$ cat src/rtl/alu_acc_pkg.sv
// ---------------------------------------------------------------------------
// alu_acc_pkg
// Shared types and constants for the alu_acc_ctrl accumulator sequencer and
// its alu_4bit datapath.
//   cmd_op_e  : 3-bit command opcode seen on the command channel
//   state_e   : sequencer FSM states
//   ALU_*     : 2-bit operation codes understood by alu_4bit
//   alu_op_of : maps a command opcode onto the ALU operation it needs
// ---------------------------------------------------------------------------
package alu_acc_pkg;

  typedef enum logic [2:0] {
    OP_NOP  = 3'b000,
    OP_LOAD = 3'b001,
    OP_ADD  = 3'b010,
    OP_SUB  = 3'b011,
    OP_AND  = 3'b100,
    OP_OR   = 3'b101,
    OP_MUL  = 3'b110,
    OP_CLR  = 3'b111
  } cmd_op_e;

  typedef enum logic [1:0] {
    ST_IDLE = 2'b00,
    ST_EXEC = 2'b01,
    ST_MUL  = 2'b10,
    ST_RESP = 2'b11
  } state_e;

  localparam logic [1:0] ALU_ADD = 2'b00;
  localparam logic [1:0] ALU_SUB = 2'b01;
  localparam logic [1:0] ALU_AND = 2'b10;
  localparam logic [1:0] ALU_OR  = 2'b11;

  // Opcodes that do not use the ALU result (NOP/LOAD/CLR/MUL in EXEC) fall
  // back to ADD; their result is ignored by the sequencer.
  function automatic logic [1:0] alu_op_of(input cmd_op_e op);
    logic [1:0] r;
    case (op)
      OP_SUB:  r = ALU_SUB;
      OP_AND:  r = ALU_AND;
      OP_OR:   r = ALU_OR;
      default: r = ALU_ADD;
    endcase
    return r;
  endfunction

endpackage

$ cat src/rtl/alu_acc_ctrl_alu4.sv
// ---------------------------------------------------------------------------
// alu_4bit
// Purely combinational 4-bit ALU shared by the accumulator sequencer.
//   a, b   in  : operands
//   op     in  : ALU_ADD / ALU_SUB / ALU_AND / ALU_OR
//   result out : a op b, modulo 16
//   zero   out : result == 0
//   carry  out : ADD -> carry out of bit 3; SUB -> borrow (a < b);
//                AND/OR -> 0
// ---------------------------------------------------------------------------
module alu_4bit
  import alu_acc_pkg::*;
(
  input  logic [3:0] a,
  input  logic [3:0] b,
  input  logic [1:0] op,
  output logic [3:0] result,
  output logic       zero,
  output logic       carry
);

  logic [4:0] w_sum;
  logic [4:0] w_diff;

  // 5-bit extended arithmetic: bit 4 is carry-out for ADD and borrow for SUB.
  assign w_sum  = {1'b0, a} + {1'b0, b};
  assign w_diff = {1'b0, a} - {1'b0, b};

  always_comb begin
    result = 4'h0;
    carry  = 1'b0;
    case (op)
      ALU_ADD: begin
        result = w_sum[3:0];
        carry  = w_sum[4];
      end
      ALU_SUB: begin
        result = w_diff[3:0];
        carry  = w_diff[4];
      end
      ALU_AND: result = a & b;
      default: result = a | b;
    endcase
  end

  assign zero = (result == 4'h0);

endmodule

$ cat src/rtl/alu_acc_ctrl.sv
// ---------------------------------------------------------------------------
// alu_acc_ctrl
// Command-driven 4-bit accumulator sequencer; initiator of alu_4bit.
// One command in flight at a time; the response holds the accumulator and
// flags until it is accepted.
//
// Build option: define ALU_ACC_MUL_EN to enable opcode 110 (MUL), a
// shift-free repeated-add multiply acc * cmd_data taking cmd_data+1 cycles
// with a sticky overflow carry. Without it, opcode 110 acts as a NOP and
// reports rsp_err = 1.
//
// Ports:
//   clk, rst            clock (rising edge), synchronous active-high reset
//   cmd_valid/cmd_ready command channel handshake (ready only in IDLE)
//   cmd_op, cmd_data    opcode (see alu_acc_pkg::cmd_op_e) and operand
//   rsp_valid/rsp_ready response channel handshake
//   rsp_acc             accumulator after the command
//   rsp_zero, rsp_carry flags after the command
//   rsp_err             opcode not supported by this build
//   busy                sequencer is not in IDLE
// ---------------------------------------------------------------------------
module alu_acc_ctrl
  import alu_acc_pkg::*;
#(
  parameter int                DATA_W   = 4,
  parameter logic [DATA_W-1:0] ACC_INIT = '0
) (
  input  logic              clk,
  input  logic              rst,
  input  logic              cmd_valid,
  output logic              cmd_ready,
  input  logic [2:0]        cmd_op,
  input  logic [DATA_W-1:0] cmd_data,
  output logic              rsp_valid,
  input  logic              rsp_ready,
  output logic [DATA_W-1:0] rsp_acc,
  output logic              rsp_zero,
  output logic              rsp_carry,
  output logic              rsp_err,
  output logic              busy
);

  // The datapath is bound to alu_4bit; any other width must not build.
  if (DATA_W != 4) begin : g_bad_width
    $error("alu_acc_ctrl: DATA_W must be 4 to match alu_4bit");
  end

  state_e            r_state;
  cmd_op_e           r_op;
  logic [DATA_W-1:0] r_operand;
  logic [DATA_W-1:0] r_acc;
  logic              r_zero;
  logic              r_carry;
  logic              r_err;
  logic              r_cmd_ready;
  logic              r_rsp_valid;
  logic              r_busy;
`ifdef ALU_ACC_MUL_EN
  localparam logic [DATA_W-1:0] ONE = 1;
  logic [DATA_W-1:0] r_cnt;
  logic [DATA_W-1:0] r_prod;
`endif

  logic [DATA_W-1:0] w_alu_a;
  logic [DATA_W-1:0] w_alu_b;
  logic [1:0]        w_alu_op;
  logic [DATA_W-1:0] w_alu_result;
  logic              w_alu_zero;
  logic              w_alu_carry;
  logic              w_accept;

  assign w_accept = cmd_valid && r_cmd_ready;

  // ALU operand steering; inputs are parked at zero outside EXEC/MUL.
  always_comb begin
    w_alu_a  = '0;
    w_alu_b  = '0;
    w_alu_op = ALU_ADD;
    case (r_state)
      ST_EXEC: begin
        w_alu_a  = r_acc;
        w_alu_b  = r_operand;
        w_alu_op = alu_op_of(r_op);
      end
`ifdef ALU_ACC_MUL_EN
      ST_MUL: begin
        // Repeated addition: prod += acc, once per remaining count.
        w_alu_a  = r_prod;
        w_alu_b  = r_acc;
        w_alu_op = ALU_ADD;
      end
`endif
      default: ;
    endcase
  end

  alu_4bit u_alu (
    .a      (w_alu_a),
    .b      (w_alu_b),
    .op     (w_alu_op),
    .result (w_alu_result),
    .zero   (w_alu_zero),
    .carry  (w_alu_carry)
  );

  always_ff @(posedge clk) begin
    if (rst) begin
      r_state     <= ST_IDLE;
      r_op        <= OP_NOP;
      r_operand   <= '0;
      r_acc       <= ACC_INIT;
      r_zero      <= (ACC_INIT == '0);
      r_carry     <= 1'b0;
      r_err       <= 1'b0;
      r_cmd_ready <= 1'b1;
      r_rsp_valid <= 1'b0;
      r_busy      <= 1'b0;
`ifdef ALU_ACC_MUL_EN
      r_cnt       <= '0;
      r_prod      <= '0;
`endif
    end else begin
      case (r_state)
        // ---- IDLE: accept and latch one command ----
        ST_IDLE: begin
          if (w_accept) begin
            r_op        <= cmd_op_e'(cmd_op);
            r_operand   <= cmd_data;
            r_cmd_ready <= 1'b0;
            r_busy      <= 1'b1;
`ifdef ALU_ACC_MUL_EN
            r_err       <= 1'b0;
            if (cmd_op_e'(cmd_op) == OP_MUL) begin
              r_state <= ST_MUL;
              r_cnt   <= cmd_data;
              r_prod  <= '0;
              r_carry <= 1'b0;
            end else begin
              r_state <= ST_EXEC;
            end
`else
            // MUL is not built: it runs as a NOP and is flagged as an error.
            r_err       <= (cmd_op_e'(cmd_op) == OP_MUL);
            r_state     <= ST_EXEC;
`endif
          end
        end

        // ---- EXEC: single-cycle ALU / register update ----
        ST_EXEC: begin
          case (r_op)
            OP_LOAD: begin
              r_acc   <= r_operand;
              r_zero  <= (r_operand == '0);
              r_carry <= 1'b0;
            end
            OP_ADD, OP_SUB: begin
              r_acc   <= w_alu_result;
              r_zero  <= w_alu_zero;
              r_carry <= w_alu_carry;
            end
            OP_AND, OP_OR: begin
              r_acc   <= w_alu_result;
              r_zero  <= w_alu_zero;
              r_carry <= 1'b0;
            end
            OP_CLR: begin
              r_acc   <= '0;
              r_zero  <= 1'b1;
              r_carry <= 1'b0;
            end
            default: ;  // NOP (and MUL when not built): state unchanged
          endcase
          r_state     <= ST_RESP;
          r_rsp_valid <= 1'b1;
        end

`ifdef ALU_ACC_MUL_EN
        // ---- MUL: one addition per cycle until the count is exhausted ----
        ST_MUL: begin
          if (r_cnt == '0) begin
            r_acc       <= r_prod;
            r_zero      <= (r_prod == '0);
            r_state     <= ST_RESP;
            r_rsp_valid <= 1'b1;
          end else begin
            r_prod  <= w_alu_result;
            r_cnt   <= r_cnt - ONE;
            r_carry <= r_carry | w_alu_carry;  // sticky overflow
          end
        end
`endif

        // ---- RESP: hold response until the consumer takes it ----
        ST_RESP: begin
          if (rsp_ready) begin
            r_state     <= ST_IDLE;
            r_rsp_valid <= 1'b0;
            r_cmd_ready <= 1'b1;
            r_busy      <= 1'b0;
          end
        end

        default: begin
          r_state     <= ST_IDLE;
          r_rsp_valid <= 1'b0;
          r_cmd_ready <= 1'b1;
          r_busy      <= 1'b0;
        end
      endcase
    end
  end

  assign cmd_ready = r_cmd_ready;
  assign rsp_valid = r_rsp_valid;
  assign rsp_acc   = r_acc;
  assign rsp_zero  = r_zero;
  assign rsp_carry = r_carry;
  assign rsp_err   = r_err;
  assign busy      = r_busy;

endmodule

$ cat config.mk
export PLATFORM = asap7
export DESIGN_NAME = alu_acc_ctrl
export DESIGN_NICKNAME = d
export VERILOG_FILES = /design/src/rtl/alu_acc_pkg.sv /design/src/rtl/alu_acc_ctrl_alu4.sv /design/src/rtl/alu_acc_ctrl.sv
export SDC_FILE = /design/constraint.sdc
export NUM_CORES = 1
export LEC_CHECK = 0
export BUFFER_PORTS_ARGS = -buffer_cell BUFx2_ASAP7_75t_R
export CORE_ASPECT_RATIO = 1.75
export CORE_MARGIN = 1
export CORE_UTILIZATION = 48
export CORNER = TC
export DETAILED_ROUTE_END_ITERATION = 10
export HOLD_SLACK_MARGIN = 5.0
export PLACE_DENSITY = 0.7
export SYNTH_ARGS = -nofsm -noshare
export SYNTH_HDL_FRONTEND = slang
export SYNTH_HIERARCHICAL = 1
export SYNTH_MINIMUM_KEEP_SIZE = 0
export SYNTH_SLANG_ARGS = --single-unit
export TNS_END_PERCENT = 50
$ cat constraint.sdc
# times in ps, capacitances in fF
create_clock -name clk -period 1320 [get_ports clk]
set_input_delay 132 -clock clk [delete_from_list [all_inputs] [get_ports clk]]
set_output_delay 132 -clock clk [all_outputs]
set_load 2 [all_outputs]
$ cat asap7_excerpts/config.mk
# Some lines of asap7/config.mk
# The design's config.mk overrides what is set with ?=.
export DONT_USE_CELLS          = *x1p*_ASAP7* *xp*_ASAP7*
export DONT_USE_CELLS          += SDF* ICG*
export IO_PLACER_H             ?= M4
export IO_PLACER_V             ?= M5
export MIN_ROUTING_LAYER       ?= M2
export MIN_CLK_ROUTING_LAYER   ?= M4
export MAX_ROUTING_LAYER       ?= M7
$ cat asap7_excerpts/tech.lef
# Some lines of asap7/lef/asap7_tech_1x_201209.lef
LAYER M2
  TYPE ROUTING ;
  DIRECTION HORIZONTAL ;
  WIDTH 0.018 ;
  PITCH 0.045 0.036 ;
END M2
LAYER M3
  TYPE ROUTING ;
  DIRECTION VERTICAL ;
  PITCH 0.036 ;
  WIDTH 0.018 ;
END M3
LAYER M4
  TYPE ROUTING ;
  DIRECTION HORIZONTAL ;
  PITCH 0.048 ;
  WIDTH 0.024 ;
END M4
LAYER M5
  TYPE ROUTING ;
  DIRECTION VERTICAL ;
  PITCH 0.048 ;
  WIDTH 0.024 ;
END M5
LAYER M6
  TYPE ROUTING ;
  DIRECTION HORIZONTAL ;
  PITCH 0.064 ;
  WIDTH 0.032 ;
END M6
LAYER M7
  TYPE ROUTING ;
  DIRECTION VERTICAL ;
  PITCH 0.064 ;
  WIDTH 0.032 ;
  TYPE ROUTING ;
  DIRECTION VERTICAL ;
END M7
# Some lines of asap7/lef/asap7sc7p5t_28_R_1x_220121a.lef
SITE asap7sc7p5t
  CLASS CORE ;
  SIZE 0.054 BY 0.270 ;
END asap7sc7p5t
$ cat asap7_excerpts/setRC.tcl
# Some lines of asap7/setRC.tcl
# Resistance in kohm and capacitance in fF, per um of wire. Final timing uses extracted values instead.
set_layer_rc -layer M2 -resistance 4.62311E-02 -capacitance 1.84542E-01
set_layer_rc -layer M3 -resistance 3.63251E-02 -capacitance 1.53955E-01
set_layer_rc -layer M4 -resistance 2.03083E-02 -capacitance 1.89434E-01
set_layer_rc -layer M5 -resistance 1.93005E-02 -capacitance 1.71593E-01
set_layer_rc -layer M6 -resistance 1.18619E-02 -capacitance 1.76146E-01
set_layer_rc -layer M7 -resistance 1.25311E-02 -capacitance 1.47030E-01
set_wire_rc -signal -resistance 3.23151E-02 -capacitance 1.73323E-01
set_wire_rc -clock -resistance 5.13971E-02 -capacitance 1.44549E-01
$ cat asap7_excerpts/cells.lib
/* Parts of the Liberty data used for synthesis and timing (excerpt, values as in the source).
   Cells: for some kinds of gate, the type with the most instances after synthesis (run 1). Some
   cells of the worst setup path after layout (run 1) are included. Some of that path's arcs have
   their delay table, with only the index points near the path's slews and loads. Units and nominal
   conditions, the same in each file, are given once. Everything else is left out. */
/* asap7/lib/NLDM/asap7sc7p5t_INVBUF_RVT_TT_nldm_220122.lib.gz */
library (asap7sc7p5t_INVBUF_RVT_TT_nldm_211120) {
  delay_model : table_lookup;
  capacitive_load_unit (1,ff);
  leakage_power_unit : "1pW";
  time_unit : "1ps";
  voltage_unit : "1V";
  nom_temperature : 25;
  nom_voltage : 0.7;
  operating_conditions (PVT_0P7V_25C) {
    process : 1;
    temperature : 25;
    voltage : 0.7;
  }
  lu_table_template (delay_template_7x7_x1) {
    variable_1 : input_net_transition;
    variable_2 : total_output_net_capacitance;
  }
  cell (INVx1_ASAP7_75t_R) {
    area : 0.04374;
    leakage_power () {
      value : 51.1588;
    }
    pin (Y) {
      direction : output;
      function : "!A";
    }
    pin (A) {
      direction : input;
      capacitance : 0.619928;
      rise_capacitance : 0.619928;
      fall_capacitance : 0.619647;
    }
  }
  cell (INVx4_ASAP7_75t_R) {
    area : 0.08748;
    pin (Y) {
      direction : output;
      function : "!A";
      timing () {
        related_pin : "A";
        timing_sense : negative_unate;
        timing_type : combinational;
        cell_rise (delay_template_7x7_x1) {
          index_1 ("20, 40, 80");
          index_2 ("5.76, 11.52");
          values ( \
            "14.9496, 20.9625", \
            "20.2065, 28.0286", \
            "27.3178, 38.2356" \
          );
        }
      }
    }
    pin (A) {
      direction : input;
      capacitance : 2.33645;
      rise_capacitance : 2.3361;
      fall_capacitance : 2.33645;
    }
  }
}
/* asap7/lib/NLDM/asap7sc7p5t_OA_RVT_TT_nldm_211120.lib.gz */
library (asap7sc7p5t_OA_RVT_TT_nldm_211120) {
  lu_table_template (delay_template_7x7_x1) {
    variable_1 : input_net_transition;
    variable_2 : total_output_net_capacitance;
  }
  cell (OA21x2_ASAP7_75t_R) {
    area : 0.10206;
    pin (Y) {
      direction : output;
      function : "(A1 * B) + (A2 * B)";
      timing () {
        related_pin : "A1";
        timing_sense : positive_unate;
        timing_type : combinational;
        cell_rise (delay_template_7x7_x1) {
          index_1 ("5, 10, 20, 40");
          index_2 ("1.44, 2.88");
          values ( \
            "21.0349, 24.7127", \
            "22.5516, 26.2269", \
            "25.8528, 29.4723", \
            "31.4207, 35.1185" \
          );
        }
      }
    }
    pin (A1) {
      direction : input;
      capacitance : 0.554684;
      rise_capacitance : 0.547145;
      fall_capacitance : 0.554684;
    }
    pin (A2) {
      direction : input;
      capacitance : 0.584891;
      rise_capacitance : 0.583924;
      fall_capacitance : 0.584891;
    }
    pin (B) {
      direction : input;
      capacitance : 0.572654;
      rise_capacitance : 0.572654;
      fall_capacitance : 0.565111;
    }
  }
}
/* asap7/lib/NLDM/asap7sc7p5t_SEQ_RVT_TT_nldm_220123.lib */
library (asap7sc7p5t_SEQ_RVT_TT_nldm_220123) {
  cell (DFFHQNx1_ASAP7_75t_R) {
    area : 0.2916;
    leakage_power () {
      value : 229.737;
    }
    pin (QN) {
      direction : output;
      function : "IQN";
    }
    pin (CLK) {
      direction : input;
      capacitance : 0.474736;
      rise_capacitance : 0.474467;
      fall_capacitance : 0.474736;
    }
    pin (D) {
      direction : input;
      capacitance : 0.558822;
      rise_capacitance : 0.558822;
      fall_capacitance : 0.555706;
    }
    ff (IQN,IQNN) {
      clocked_on : "CLK";
      next_state : "!D";
    }
  }
}
/* asap7/lib/NLDM/asap7sc7p5t_SIMPLE_RVT_TT_nldm_211120.lib.gz */
library (asap7sc7p5t_SIMPLE_RVT_TT_nldm_211120) {
  lu_table_template (delay_template_7x7_x1) {
    variable_1 : input_net_transition;
    variable_2 : total_output_net_capacitance;
  }
  cell (AND3x1_ASAP7_75t_R) {
    area : 0.08748;
    leakage_power () {
      value : 100.76;
    }
    pin (Y) {
      direction : output;
      function : "(A * B * C)";
    }
    pin (A) {
      direction : input;
      capacitance : 0.589755;
      rise_capacitance : 0.589102;
      fall_capacitance : 0.589755;
    }
    pin (B) {
      direction : input;
      capacitance : 0.553015;
      rise_capacitance : 0.553015;
      fall_capacitance : 0.541101;
    }
    pin (C) {
      direction : input;
      capacitance : 0.55229;
      rise_capacitance : 0.55229;
      fall_capacitance : 0.539277;
    }
  }
  cell (FAx1_ASAP7_75t_R) {
    area : 0.20412;
    pin (CON) {
      direction : output;
      function : "(!A * !B) + (!A * !CI) + (!B * !CI)";
    }
    pin (SN) {
      direction : output;
      function : "(A * B * !CI) + (A * !B * CI) + (!A * B * CI) + (!A * !B * !CI)";
      timing () {
        related_pin : "CI";
        timing_sense : non_unate;
        timing_type : combinational;
        cell_rise (delay_template_7x7_x1) {
          index_1 ("5, 10, 20");
          index_2 ("0.72, 1.44");
          values ( \
            "34.3885, 47.2193", \
            "35.89, 48.6914", \
            "38.7299, 51.8091" \
          );
        }
      }
    }
    pin (A) {
      direction : input;
      capacitance : 1.82696;
      rise_capacitance : 1.82329;
      fall_capacitance : 1.82696;
    }
    pin (B) {
      direction : input;
      capacitance : 1.99671;
      rise_capacitance : 1.99586;
      fall_capacitance : 1.99671;
    }
    pin (CI) {
      direction : input;
      capacitance : 1.49446;
      rise_capacitance : 1.4923;
      fall_capacitance : 1.49446;
    }
  }
  cell (OR2x2_ASAP7_75t_R) {
    area : 0.08748;
    pin (Y) {
      direction : output;
      function : "(A) + (B)";
      timing () {
        related_pin : "A";
        timing_sense : positive_unate;
        timing_type : combinational;
        cell_fall (delay_template_7x7_x1) {
          index_1 ("10, 20, 40");
          index_2 ("1.44, 2.88, 5.76");
          values ( \
            "24.6665, 28.09, 33.7801", \
            "27.2694, 30.695, 36.3814", \
            "31.9169, 35.3714, 41.1203" \
          );
        }
      }
    }
    pin (A) {
      direction : input;
      capacitance : 0.506717;
      rise_capacitance : 0.495458;
      fall_capacitance : 0.506717;
    }
    pin (B) {
      direction : input;
      capacitance : 0.520764;
      rise_capacitance : 0.520764;
      fall_capacitance : 0.519559;
    }
  }
}
; Yosys cells after proc, flatten, opt, wreduce, memory -nomap -nowiden
; Index checks and enable logic that the tools add are counted.
[word_totals]
register_bits = 19
input_bits = 11
wordCells = 64
out_inout_bits = 10
[op_classes]
addsub = 2
muxes = 19
reduce_logical = 16
n_bitwise = 4
n_eq_ne = 13
[ops]
columns = op, count
row1 = one-hot mux 4 bit (3 select lines), 2
row2 = "== test 3 bit, second input constant", 4
row3 = one-hot mux 1 bit (3 select lines), 4
row4 = one-hot mux 2 bit (3 select lines), 2
row5 = AND reduction 2 bit, 5
row6 = zero test 4 bit, 2
row7 = 2-to-1 mux 4 bit, 2
row8 = OR reduction 4 bit, 2
row9 = "== test 3 x 2 -> 1 bit, second input constant", 2
row10 = 2-to-1 mux 2 bit, 3
row11 = adder 4 x 4 -> 5 bit, 1
row12 = subtractor 4 x 4 -> 5 bit, 1
row13 = AND 4 bit, 1
row14 = "== test 2 x 1 -> 1 bit, second input constant", 2
row15 = "== test 2 bit, second input constant", 2
row16 = zero test 2 bit, 2
row17 = 2-to-1 mux 1 bit, 4
row18 = "inequality test 2 bit, second input constant", 2
row19 = bitwise OR 4 bit, 1
row20 = one-hot mux 1 bit (2 select lines), 2
row21 = "== test 3 x 1 -> 1 bit, second input constant", 1
row22 = AND reduction 3 bit, 1
row23 = nonzero test 3 bit, 1
row24 = inverter 1 bit, 2
row25 = other kinds (3), 3

; Longest topological paths before layout
; Gate-level depths: netlist (run 1).
[depth]
depth_word = 7
mapped_depth = 15
depth_no_buf = 14

; Cells and area by module
; The synthesis (run 1) kept the hierarchy.
[by_module_without_submodules]
columns = module, seq_area_each_um2, instances, cells_each, area_each_um2
row1 = alu_acc_ctrl, 5.540, 1, 125, 14.959
row2 = alu_4bit, 0.000, 1, 58, 5.817

; Worst setup path before layout (run 1)
; OpenSTA, ideal clock, no wires.
[synth_timing]
path_kind = register to register
startpoint = reg r_state[0]
endpoint = reg r_zero (netlist: rsp_zero)
synth_period_minus_slack_ps = 440.0
t_arrival_ps = 419.6
required_time_ps = 1299.6
slack_ps = 880.0
setup_time_ps = 20.4
n_path_buf = 1
stages_incl_launch_ff = 15
path_cell_list = DFFHQNx1 INVx4 BUFx2 AND3x1 INVx1 OR2x2 FAx1 NAND2x1 OA211x2 AO21x2 OR2x2 AOI211x1 AND3x2 OA21x2 AO221x1
[synth_between]
elab_chain_len = 6
elab_cells_between_ends = 15
cone_classes = 2 x add/sub / 3 x eq/ne / 5 x mux / 2 x bitwise / 3 x reduce/logical
[synth_lines]
columns = element, line
row1 = from (decl), alu_acc_ctrl.sv:48  ; state_e r_state;
row2 = from (signal assigned), alu_acc_ctrl.sv:108  ; r_state <= ST_IDLE;
row3 = from (signal assigned), alu_acc_ctrl.sv:144  ; r_state <= ST_EXEC;
row4 = from (signal assigned), alu_acc_ctrl.sv:174  ; r_state <= ST_RESP;
row5 = == test 2 x 1 -> 1 bit (*), alu_acc_ctrl.sv:79  ; case (r_state)
row6 = 2-to-1 mux 4 bit (*), alu_acc_ctrl.sv:79
row7 = via w_alu_b[0], alu_acc_ctrl.sv:65  ; logic [DATA_W-1:0] w_alu_b;
row8 = subtractor 4 x 4 -> 5 bit / adder 4 x 4 -> 5 bit (equally long branches), "alu_acc_ctrl_alu4.sv:27, alu_acc_ctrl_alu4.sv:26"
row9 = one-hot mux 4 bit (3 select lines) (*), alu_acc_ctrl_alu4.sv:32  ; case (op)
row10 = via w_alu_result[1], alu_acc_ctrl.sv:67  ; logic [DATA_W-1:0] w_alu_result;
row11 = zero test 4 bit (*), alu_acc_ctrl_alu4.sv:46  ; assign zero = (result == 4'h0);
row12 = via w_alu_zero, alu_acc_ctrl.sv:68  ; logic w_alu_zero;
row13 = one-hot mux 1 bit (3 select lines) (*), alu_acc_ctrl.sv:151  ; case (r_op)
row14 = to (signal assigned), alu_acc_ctrl.sv:154  ; r_zero <= (r_operand == '0);
row15 = to (signal assigned), alu_acc_ctrl.sv:159  ; r_zero <= w_alu_zero;
row16 = to (signal assigned), alu_acc_ctrl.sv:164  ; r_zero <= w_alu_zero;
row17 = to (decl), alu_acc_ctrl.sv:52  ; logic r_zero;
; The timed path passes the listed nets; every way through them passes the cells marked *.
; A chain may end at the register's enable or synchronous reset.

; Final worst setup path (run 1)
; Ends and elaborated chain as after synthesis.

; Use of the excerpt's cells after synthesis (run 1)
[synth_cell_usage]
columns = lib_cell, count, total_area_um2
row1 = INVx1, 32, 1.400
row2 = DFFHQNx1, 19, 5.540
row3 = AND3x1, 18, 1.575
row4 = OR2x2, 7, 0.612
row5 = OA21x2, 6, 0.612
row6 = FAx1, 4, 0.816
row7 = INVx4, 1, 0.087
row8 = types not in the excerpt (32), 96, 10.133
row9 = all cells, 183, 20.776

; Slew, load and delay along the final worst setup path (run 1)
; With extracted wires. A load is pins plus wire; the timer also models wire resistance, so a delay can differ from the table's value at that load.
[layout_path_start]
path_kind = register to register
launch_clk_at_ps = 45.5
[layout_arcs]
columns = lib_cell, pins, edges, wire_delay_in_ps, input_slew_ps, load_fF, arc_delay_ps, out_arrival_ps
row1 = DFFHQNx1, CLK->QN, rise->fall, 0.0, 31.8, 6.53, 82.2, 127.8
row2 = INVx4, A->Y, fall->rise, 0.6, 60.0, 10.60, 31.0, 159.4
row3 = AND3x1, B->Y, rise->rise, 1.5, 40.9, 2.33, 38.2, 199.0
row4 = INVx1, A->Y, rise->fall, 0.1, 28.3, 1.63, 15.9, 215.1
row5 = OR2x2, A->Y, fall->fall, 0.1, 17.9, 1.57, 27.0, 242.1
row6 = FAx1, CI->SN, fall->rise, 0.1, 12.0, 1.21, 45.1, 287.3
row7 = NAND2x1, B->Y, rise->fall, 0.1, 52.9, 0.50, 12.5, 299.9
row8 = OA211x2, B->Y, fall->fall, 0.0, 15.1, 0.68, 36.4, 336.3
row9 = AO21x2, B->Y, fall->fall, 0.1, 12.8, 2.29, 29.3, 365.7
row10 = OR2x2, A->Y, fall->fall, 0.1, 15.1, 1.15, 25.3, 391.1
row11 = AOI211x1, C->Y, fall->rise, 0.1, 10.1, 0.93, 14.7, 405.9
row12 = AND3x2, C->Y, rise->rise, 0.1, 27.4, 0.93, 30.9, 437.0
row13 = OA21x2, A1->Y, rise->rise, 0.1, 12.2, 0.60, 21.1, 458.2
row14 = AO221x1, B2->Y, rise->rise, 0.0, 9.0, 0.61, 23.2, 481.5
[layout_path_end]
t_arrival_ps = 481.5
required_time_ps = 1357.2
slack_ps = 875.7

==> results.cfg, run 1 <==
[timing]
worst_slew_pin_slew_ps = 102.8
fin_skew_ps = 3.457
min_period_ps = 444.3
setup_viol = 0
drv_slew = 0
slew_headroom_pct = 67.86
tns_ps = 0
fin_crit_sh_pct = 33.66
final-hold-violation-count = 0
fmax_ghz = 2.251
rsz0062_at_grt = no

[floorplan]
start_util_pct = 50.51
row_count = 31
die_x_um = 6.973
die_y_um = 10.70
io-pin-count = 21
die-area_um2 = 74.63
core-area_um2 = 41.13

[drt]
vias = 1646
wirelength_um = 393
drc = 0
drtIter0Drc = 52
avgRoutedWirePerCell_um = 1.500
routed_via_density = 6.282
dr.pass1.iters = 2
ant_nets = 0

[worst_setup_path]
startpoint_type = register
path_delay_family = simple AND/OR/NAND/NOR gates
path_class = register to register
crit_buf_inv = 2
worst-path-stages = 13
required_ps = 1357
ff2ff_path_depth = 13
crit_path_max_incr_delay_ps = 82
slowest_stage = DFFHQNx1
critPathMaxFanout = 16
critPathArrivalTime_ps = 482
path_cells = INVx4 -> AND3x1 -> INVx1 -> OR2x2 -> FAx1 -> NAND2x1 -> OA211x2 -> AO21x2 -> OR2x2 -> AOI211x1 -> AND3x2 -> OA21x2 -> AO221x1
crit_top_cell = OR2x2
cp-end-kind = register

[clocking]
cts_made_buffers = 3
clk_pin_slew_ps = 32
postCtsSetupBuffers = 0
ctsResizeCount = 0
hold_buffers = 0
clk_latency_ps = 46
root_buffer = BUFx2
cts_tree = done
htreeDepth = 1
clockBufferDepth = 2
cts.sinks = 19

[logic_synthesis]
syn_inst = 183
synth_simple_gate_area_share_pct = 27.16
synth.distinct_cells = 39
synth_adder_area_share_pct = 5.193
synth_xor_area_share_pct = 1.614
syn_area_per_cell_um2 = 0.1135
yosysWarningCount = 33
syn_nets = 198
synth_comb_area_leader = compound AO/OA/AOI/OAI gates
syn-cell-area_um2 = 20.78
synth_seq_cells = 19
ys_seq_area_share_pct = 26.67
synth_compound_area_share_pct = 28.07

[layout]
layout.nets = 216
final_layout_size_suffix_gt1_share_pct = 35.50
area_growth_pct = 13.90
diodes = 0
fin_cells = 262
n_fill_cell = 233

[job]
cap_violations = 0

[pwr]
power.leakage_uw = 0.02134
ir_drop_mv = 0.4856
cellPowerDensity_nw_per_um2 = 1978
finalPower_uw = 46.80

[global_route]
grt-ovfl-total = 0
grt_usage_pct = 6.654
grt_max_degree = 17
grt_pass1_wl_um = 661
grt_pass1_vias = 1527

[hold_path]
whs_path_depth = 1
min_path_type = register to register

[run_status]
status = completed

[placement]
finalWeightedCongestion = 0.5362
port_buffers = 20
dp_hpwl_um = 324.6
dp_cells = 258
[stage by stage]
stage	setup slack (ps)	utilization (%)	instance area (um^2)	hold WS [ps]
finish	875.7	57.53	23.66	61.07
CTS	876.8	57.53	23.66	61.25
global placement	881.4	56.82	23.37	62.02
detailed placement	875.9	56.82	23.37	61.23
global route	858.4	57.53	23.66	62.72
floorplan	880.0	-	20.78	57.84
[registers in the layout (all words and copies together) (netlist names)]
name / cells
cmd_ready: 1
rsp_acc: 4
r_operand: 4
r_op: 3
rsp_carry: 1
busy: 1
rsp_zero: 1
r_state: 2
rsp_valid: 1
rsp_err: 1
[area by class of cell]
cell class                 instances  area, um^2  share of cell area [%]
tap                               62       1.808                   7.640
sequential                        19       5.540                   23.41
clock buffer                       4      0.2916                   1.232
inverter                          36       1.677                   7.086
timing repair buffer              20       1.458                   6.161
multi-input combinational        121       12.89                   54.47
[cells in the mapped netlist]
library cell	n	area, um^2
INVx3	1	0.07290
NOR2x1	2	0.1750
AO32x1	1	0.1166
BUFx3	1	0.08748
AO21x2	1	0.1021
AOI22x1	1	0.1458
AOI21x1	2	0.2333
BUFx6f	2	0.2916
AO221x1	2	0.2916
OR4x1	2	0.2041
AND2x4	1	0.1458
FAx1	4	0.8165
AO22x1	2	0.2624
AOI211x1	1	0.1750
AND3x2	1	0.1021
MAJx2	2	0.2624
OR4x2	1	0.1166
INVx2	2	0.1166
AND5x1	1	0.1166
XNOR2x1	1	0.1750
OA21x2	6	0.6124
OA211x2	15	1.750
INVx1	32	1.400
AND2x2	6	0.5249
AND4x1	4	0.4082
OAI21x1	1	0.1166
NAND2x1	13	1.137
OR2x2	7	0.6124
INVx4	1	0.08748
OAI22x1	1	0.1458
XOR2x2	1	0.1604
AND3x1	18	1.575
AO211x2	1	0.2333
AO32x2	1	0.1312
BUFx2	4	0.2916
OR3x1	6	0.5249
AOI221x1	1	0.2041
AO21x1	15	1.312
DFFHQNx1	19	5.540
[cell families after synthesis]
kind of cell | count (synthesis)
adder cells (fa/ha/maj) | 6
AND/OR/NAND/NOR | 62
XOR/XNOR | 2
flip-flops | 19
buffers and inverters | 43
AO/OA/AOI/OAI | 51
[placed cells by master (no fill, tap or decap), drive strengths merged, types with 2 or more instances in the layout]
| cell type | n |
|---|---|
| AO22 | 2 |
| NAND2 | 13 |
| AO21 | 16 |
| AND3 | 19 |
| OR2 | 7 |
| OR4 | 3 |
| AO32 | 2 |
| INV | 36 |
| FA | 4 |
| BUF | 24 |
| AO221 | 2 |
| AND4 | 4 |
| OR3 | 6 |
| DFFHQN | 19 |
| NOR2 | 2 |
| AOI21 | 2 |
| AND2 | 7 |
| MAJ | 2 |
| OA21 | 6 |
| OA211 | 15 |
[metal layers]
layer  track usage [%]  vias to the layer above  routed length (um)
M4               1.217                       17                  19
M7                   0                        -                   0
M2               12.00                      894                 132
M5               1.974                        0                  12
M6                   0                        0                   0
M1                   -                      656                   -
M3               16.36                       79                 228
[path summary, 6_finish.rpt]
path / start / end / slack (ps)
max: r_state[0] / rsp_zero / 876
min: rsp_acc[0] / rsp_acc[0] / 61
min reg2reg: rsp_acc[0] / rsp_acc[0] / 61
max reg2reg: r_state[0] / rsp_zero / 876
[power breakdown]
part	switching, uW	internal [uW]
sequential	2.25	19.6
combinational	8.36	8.34
clock	5.10	3.10
Power figures use the tool's default switching activity.
==> inputs of run 2 (changes only) <==
--- a/config.mk
+++ b/config.mk
@@ -12,7 +12,7 @@
 export CORNER = TC
 export DETAILED_ROUTE_END_ITERATION = 10
 export HOLD_SLACK_MARGIN = 5.0
-export PLACE_DENSITY = 0.7
+export PLACE_DENSITY = 0.72
 export SYNTH_ARGS = -nofsm -noshare
 export SYNTH_HDL_FRONTEND = slang
 export SYNTH_HIERARCHICAL = 1
==> constraint.sdc (replaced) <==
# times in ps, capacitances in fF
create_clock -name clk -period 369 [get_ports clk]
set_input_delay 36.9 -clock clk [delete_from_list [all_inputs] [get_ports clk]]
set_output_delay 36.9 -clock clk [all_outputs]
set_load 2 [all_outputs]
==> results.cfg, run 2 (synthesis results as in run 1) <==
[clocking]
cts_made_buffers = 3
clockBufferDepth = 2
clk_latency_ps = 47
clk_pin_slew_ps = 34
htreeDepth = 1
cts.sinks = 19
root_buffer = BUFx2
cts_tree = done

[worst_setup_path]
rr_endpoint = rsp_acc[3]
crit_start = r_state[0]
path_cells = INVx4 -> AND3x4 -> AND2x4 -> FAx1 -> INVx1 -> FAx1 -> INVx1 -> FAx1 -> NOR2x1 -> OAI21x1 -> NAND2x1 -> AO21x1 -> OA21x2 -> OA211x2
crit_top_cell = FAx1
startpoint_type = register
crit_path_max_incr_delay_ps = 73
required_ps = 404
cp-end-kind = register
ff2ff_path_depth = 14
path_class = register to register
worst-r2r-setup-slack_ps = -27
critPathArrivalTime_ps = 431
critPathMaxFanout = 6
slowest_stage = DFFHQNx2
reg2reg_from = r_state[0]

[drt]
ant_nets = 0
drc = 0
m4RoutedLength_um = 28
drtIter0Drc = 29
dr.pass1.iters = 3
vias = 1745
wirelength_um = 456
avgRoutedWirePerCell_um = 1.611
wl_m3_um = 259
routed_via_density = 6.166
m2_length_um = 143

[global_route]
grt-ovfl-total = 0
grt_pass1_vias = 1760
grt_usage_pct = 7.980
grt_pass1_wl_um = 762
grt_max_degree = 16

[hold_path]
min_path_type = input pin to register
whs_path_depth = 3
min_from = rsp_ready
hold_end = busy

[run_status]
status = finished, violations left
violations = negative setup slack

[layout]
multi_input_area_um2 = 13.18
fin_cells = 283
area_growth_pct = 24.21
utilization_pct = 62.74
final_common_cell = INVx1
layout.area.seq_um2 = 5.555
final_layout_size_suffix_gt1_share_pct = 45.25
layout.nets = 237
final_cell_mix = INVx1 (31), BUFx2 (25), BUFx3 (20)
diodes = 0
n_fill_cell = 246

[placement]
dp_hpwl_um = 370
dp_cells = 277
finalWeightedCongestion = 0.5153
port_buffers = 20

[timing]
hold_ws_ps = 15.47
drv_slew = 0
min_period_ps = 396.0
fin_skew_ps = 3.960
slew_headroom_pct = 72.61
rsz0062_at_grt = yes
fin_crit_sh_pct = 107.3
setup_viol = 4
final-hold-violation-count = 0
worst_slew_pin_slew_ps = 87.63
fmax_ghz = 2.525
layout_setup_ws_ps = -27.01

[floorplan]
die_y_um = 10.70
core-area_um2 = 41.13
row_count = 31
start_util_pct = 50.51
die_x_um = 6.973
die-area_um2 = 74.63
io-pin-count = 21

[job]
cap_violations = 0

[pwr]
power.leakage_uw = 0.02551
ir_drop_mv = 2.951
cellPowerDensity_nw_per_um2 = 6870
run 2: cell count changes in the layout (fill, tap and decap cells not counted), sizes merged:
| cell | delta |
|---|---|
| BUF | +21 |
run 2: worst max path at each step:
stage,endpoint,slack (ps),cells after the start
after floorplan,rsp_zero,-48,14
after global placement,rsp_zero,-26,13
after detailed placement,rsp_acc[3],-26,14
after CTS,rsp_acc[3],-27,14
after global routing,rsp_acc[3],-38,14
final,rsp_acc[3],-27,14
run 2: what timing repair did:
action,4_1_cts,5_1_grt
endpoints found under the hold margin,2,0
gates resized for setup,2,0
endpoints found under the setup margin,4,5
setup buffers,1,0
pin swaps,4,0
hold buffers,1,0
run 2: critical path: cells and delay by family (launching register included):
family                     cells  cell delay (ps)
and+or+nand+nor                4               87
adders and majority gates      3               88
AOI/OAI and AO/OA              4               80
buffers and inverters          3               54
DFF                            1               73
run 2: report_power, final:
| group | total, uW | leakage, uW | switching (uW) | internal (uW) |
|---|---|---|---|---|
| clock network | 30.0 | 0.000273 | 18.9 | 11.1 |
| registers | 75.4 | 0.00430 | 5.13 | 70.3 |
| logic | 71.9 | 0.0209 | 35.7 | 36.2 |
| total | 177 | 0.0255 | 59.7 | 118 |
run 2: final cells by class:
type / instances / share of cell area [%]
multi-input combinational: 121 / 51.07
sequential: 19 / 21.53
timing repair buffer: 41 / 12.71
tap: 62 / 7.006
inverter: 36 / 6.554
clock buffer: 4 / 1.130
run 2: layer usage:
metal / track usage (%) / part of all wire, %
M7: 0 / 0
M6: 0 / 0
M5: 3.779 / 5.3
M4: 1.051 / 6.1
M3: 19.28 / 57
M2: 13.92 / 31
run 2: metrics by stage:
stage	cell area [um^2]	setup slack, ps	power (uW)	TNS [ps]
4_1_cts	25.81	-27.35	177.5	-69.02
3_3_place_gp	25.33	-25.65	147.9	-67.13
6_report	25.81	-27.01	177.3	-72.07
3_5_place_dp	25.33	-26.12	148.9	-80.62
5_1_grt	25.81	-38.22	182.7	-115.6
2_1_floorplan	21.14	-48.45	133.3	-150.6
==> inputs of run 3 (changes only) <==
--- a/config.mk
+++ b/config.mk
@@ -6,13 +6,16 @@
 export NUM_CORES = 1
 export LEC_CHECK = 0
 export BUFFER_PORTS_ARGS = -buffer_cell BUFx2_ASAP7_75t_R
+export CELL_PAD_IN_SITES_DETAIL_PLACEMENT = 1
+export CELL_PAD_IN_SITES_GLOBAL_PLACEMENT = 1
 export CORE_ASPECT_RATIO = 1.75
 export CORE_MARGIN = 1
-export CORE_UTILIZATION = 48
+export CORE_UTILIZATION = 40
 export CORNER = TC
 export DETAILED_ROUTE_END_ITERATION = 10
 export HOLD_SLACK_MARGIN = 5.0
-export PLACE_DENSITY = 0.72
+export PLACE_DENSITY_LB_ADDON = 0.1
+export SLEW_MARGIN = 20
 export SYNTH_ARGS = -nofsm -noshare
 export SYNTH_HDL_FRONTEND = slang
 export SYNTH_HIERARCHICAL = 1
==> results.cfg, run 3 (synthesis results as in run 1) <==
[layout]
n_fill_cell = 408
diodes = 0
layout.nets = 241
area_growth_pct = 27.09
final_cell_mix = INVx1 (30), BUFx2 (25), BUFx3 (24)
final_layout_size_suffix_gt1_share_pct = 46.67
final_common_cell = INVx1
utilization_pct = 51.74

[pwr]
cellPowerDensity_nw_per_um2 = 6805
finalPower_uw = 179.7
ir_drop_mv = 2.627
power.leakage_uw = 0.02620

[worst_setup_path]
cp-end-kind = register
worst-r2r-setup-slack_ps = -28
rr_endpoint = rsp_zero
cp-endpoint = rsp_zero
reg2reg_from = r_state[0]
path_class = register to register
critPathMaxFanout = 7
ff2ff_path_depth = 13
startpoint_type = register
crit_start = r_state[0]
critPathArrivalTime_ps = 434
required_ps = 406

[clocking]
htreeDepth = 1
clk_latency_ps = 46
cts_made_buffers = 3
clk_pin_slew_ps = 32
cts_tree = done
postCtsSetupBuffers = 0
clockBufferDepth = 2
cts.sinks = 19
root_buffer = BUFx2

[floorplan]
die_y_um = 11.53
io-pin-count = 21
die_x_um = 7.448
core-area_um2 = 51.03
start_util_pct = 40.71
row_count = 35
die-area_um2 = 85.91

[drt]
dr.pass1.iters = 4
m4RoutedLength_um = 14
drc = 0
m2_length_um = 162
routed_via_density = 5.905
ant_nets = 0
wl_m3_um = 313
wirelength_um = 504
vias = 1742
avgRoutedWirePerCell_um = 1.708
drtIter0Drc = 70

[timing]
worst_slew_pin_slew_ps = 90.83
drv_slew = 0
fin_crit_sh_pct = 107.5
fin_skew_ps = 4.955
rsz0062_at_grt = yes
min_period_ps = 396.7
tns_ps = -77.61
layout_setup_ws_ps = -27.66
setup_viol = 4
slew_headroom_pct = 71.62
fmax_ghz = 2.521
final-hold-violation-count = 0

[run_status]
status = finished, violations left
violations = negative setup slack

[hold_path]
min_path_type = input pin to register
min_from = rsp_ready

[placement]
port_buffers = 20
dp_hpwl_um = 427.4
finalWeightedCongestion = 0.5454

[global_route]
grt_max_degree = 16
grt-ovfl-total = 0
grt_pass1_wl_um = 805
grt_pass1_vias = 1765
grt_usage_pct = 7.167

[job]
cap_violations = 0
-- run 3: cell type report --
type / count / area (um^2) / share of cell area, %
Tap cell: 70 / 2.041 / 7.731
Clock buffer: 4 / 0.2916 / 1.104
Inverter: 36 / 1.706 / 6.461
Timing Repair Buffer: 45 / 3.630 / 13.75
Sequential cell: 19 / 5.555 / 21.04
Multi-Input combinational cell: 121 / 13.18 / 49.92
-- run 3: worst min-delay path by stage --
stage                end  cells after the start
2_1_floorplan       busy                      1
3_3_place_gp        busy                      2
3_5_place_dp   rsp_valid                      2
4_1_cts             busy                      3
5_1_grt             busy                      3
6_report            busy                      3
-- run 3: worst max-delay path, stage by stage, from the launching register on --
cell and delay, ps:
DFFHQNx2 72, INVx4 18, AND3x4 31, INVx2 8
OR2x2 25, FAx1 42, NAND2x1 12, OA211x2 36
AO21x2 27, OR2x2 24, AOI211x1 15, AND3x2 30
OA21x2 23, AO221x1 24
-- run 3: what timing repair did --
action | CTS | global route
endpoints found under the hold margin | 2 | 0
pin swaps | 2 | 1
setup endpoints to repair | 4 | 5
resized for setup | 1 | 2
hold buffers | 1 | 0
-- run 3: metrics by stage --
stage / cell area, um^2 / instances / hold slack (ps) / setup WS [ps]
6_report: 26.40 / 295 / 15.56 / -27.66
5_1_grt: 26.40 / 295 / 14.69 / -38.98
4_1_cts: 26.38 / 295 / 15.58 / -28.74
3_5_place_dp: 26.00 / 290 / 57.88 / -31.25
3_3_place_gp: 26.00 / 290 / 57.06 / -30.76
2_1_floorplan: 21.14 / 183 / 31.61 / -48.45
-- run 3: power by group --
| part | switching, uW | leakage [uW] | internal (uW) |
|---|---|---|---|
| logic | 36.8 | 0.0216 | 37.6 |
| registers | 5.00 | 0.00430 | 70.3 |
| clock network | 18.9 | 0.000273 | 11.1 |
-- run 3: per-layer routing --
| layer | share of wire [%] | GRT usage, % | up-vias |
|---|---|---|---|
| M3 | 62 | 18.84 | 54 |
| M6 | 0 | 0 | 0 |
| M1 | - | - | 707 |
| M5 | 2.6 | 1.874 | 0 |
| M4 | 2.8 | 0.8933 | 16 |
| M2 | 32 | 12.09 | 965 |
| M7 | 0 | 0 | - |
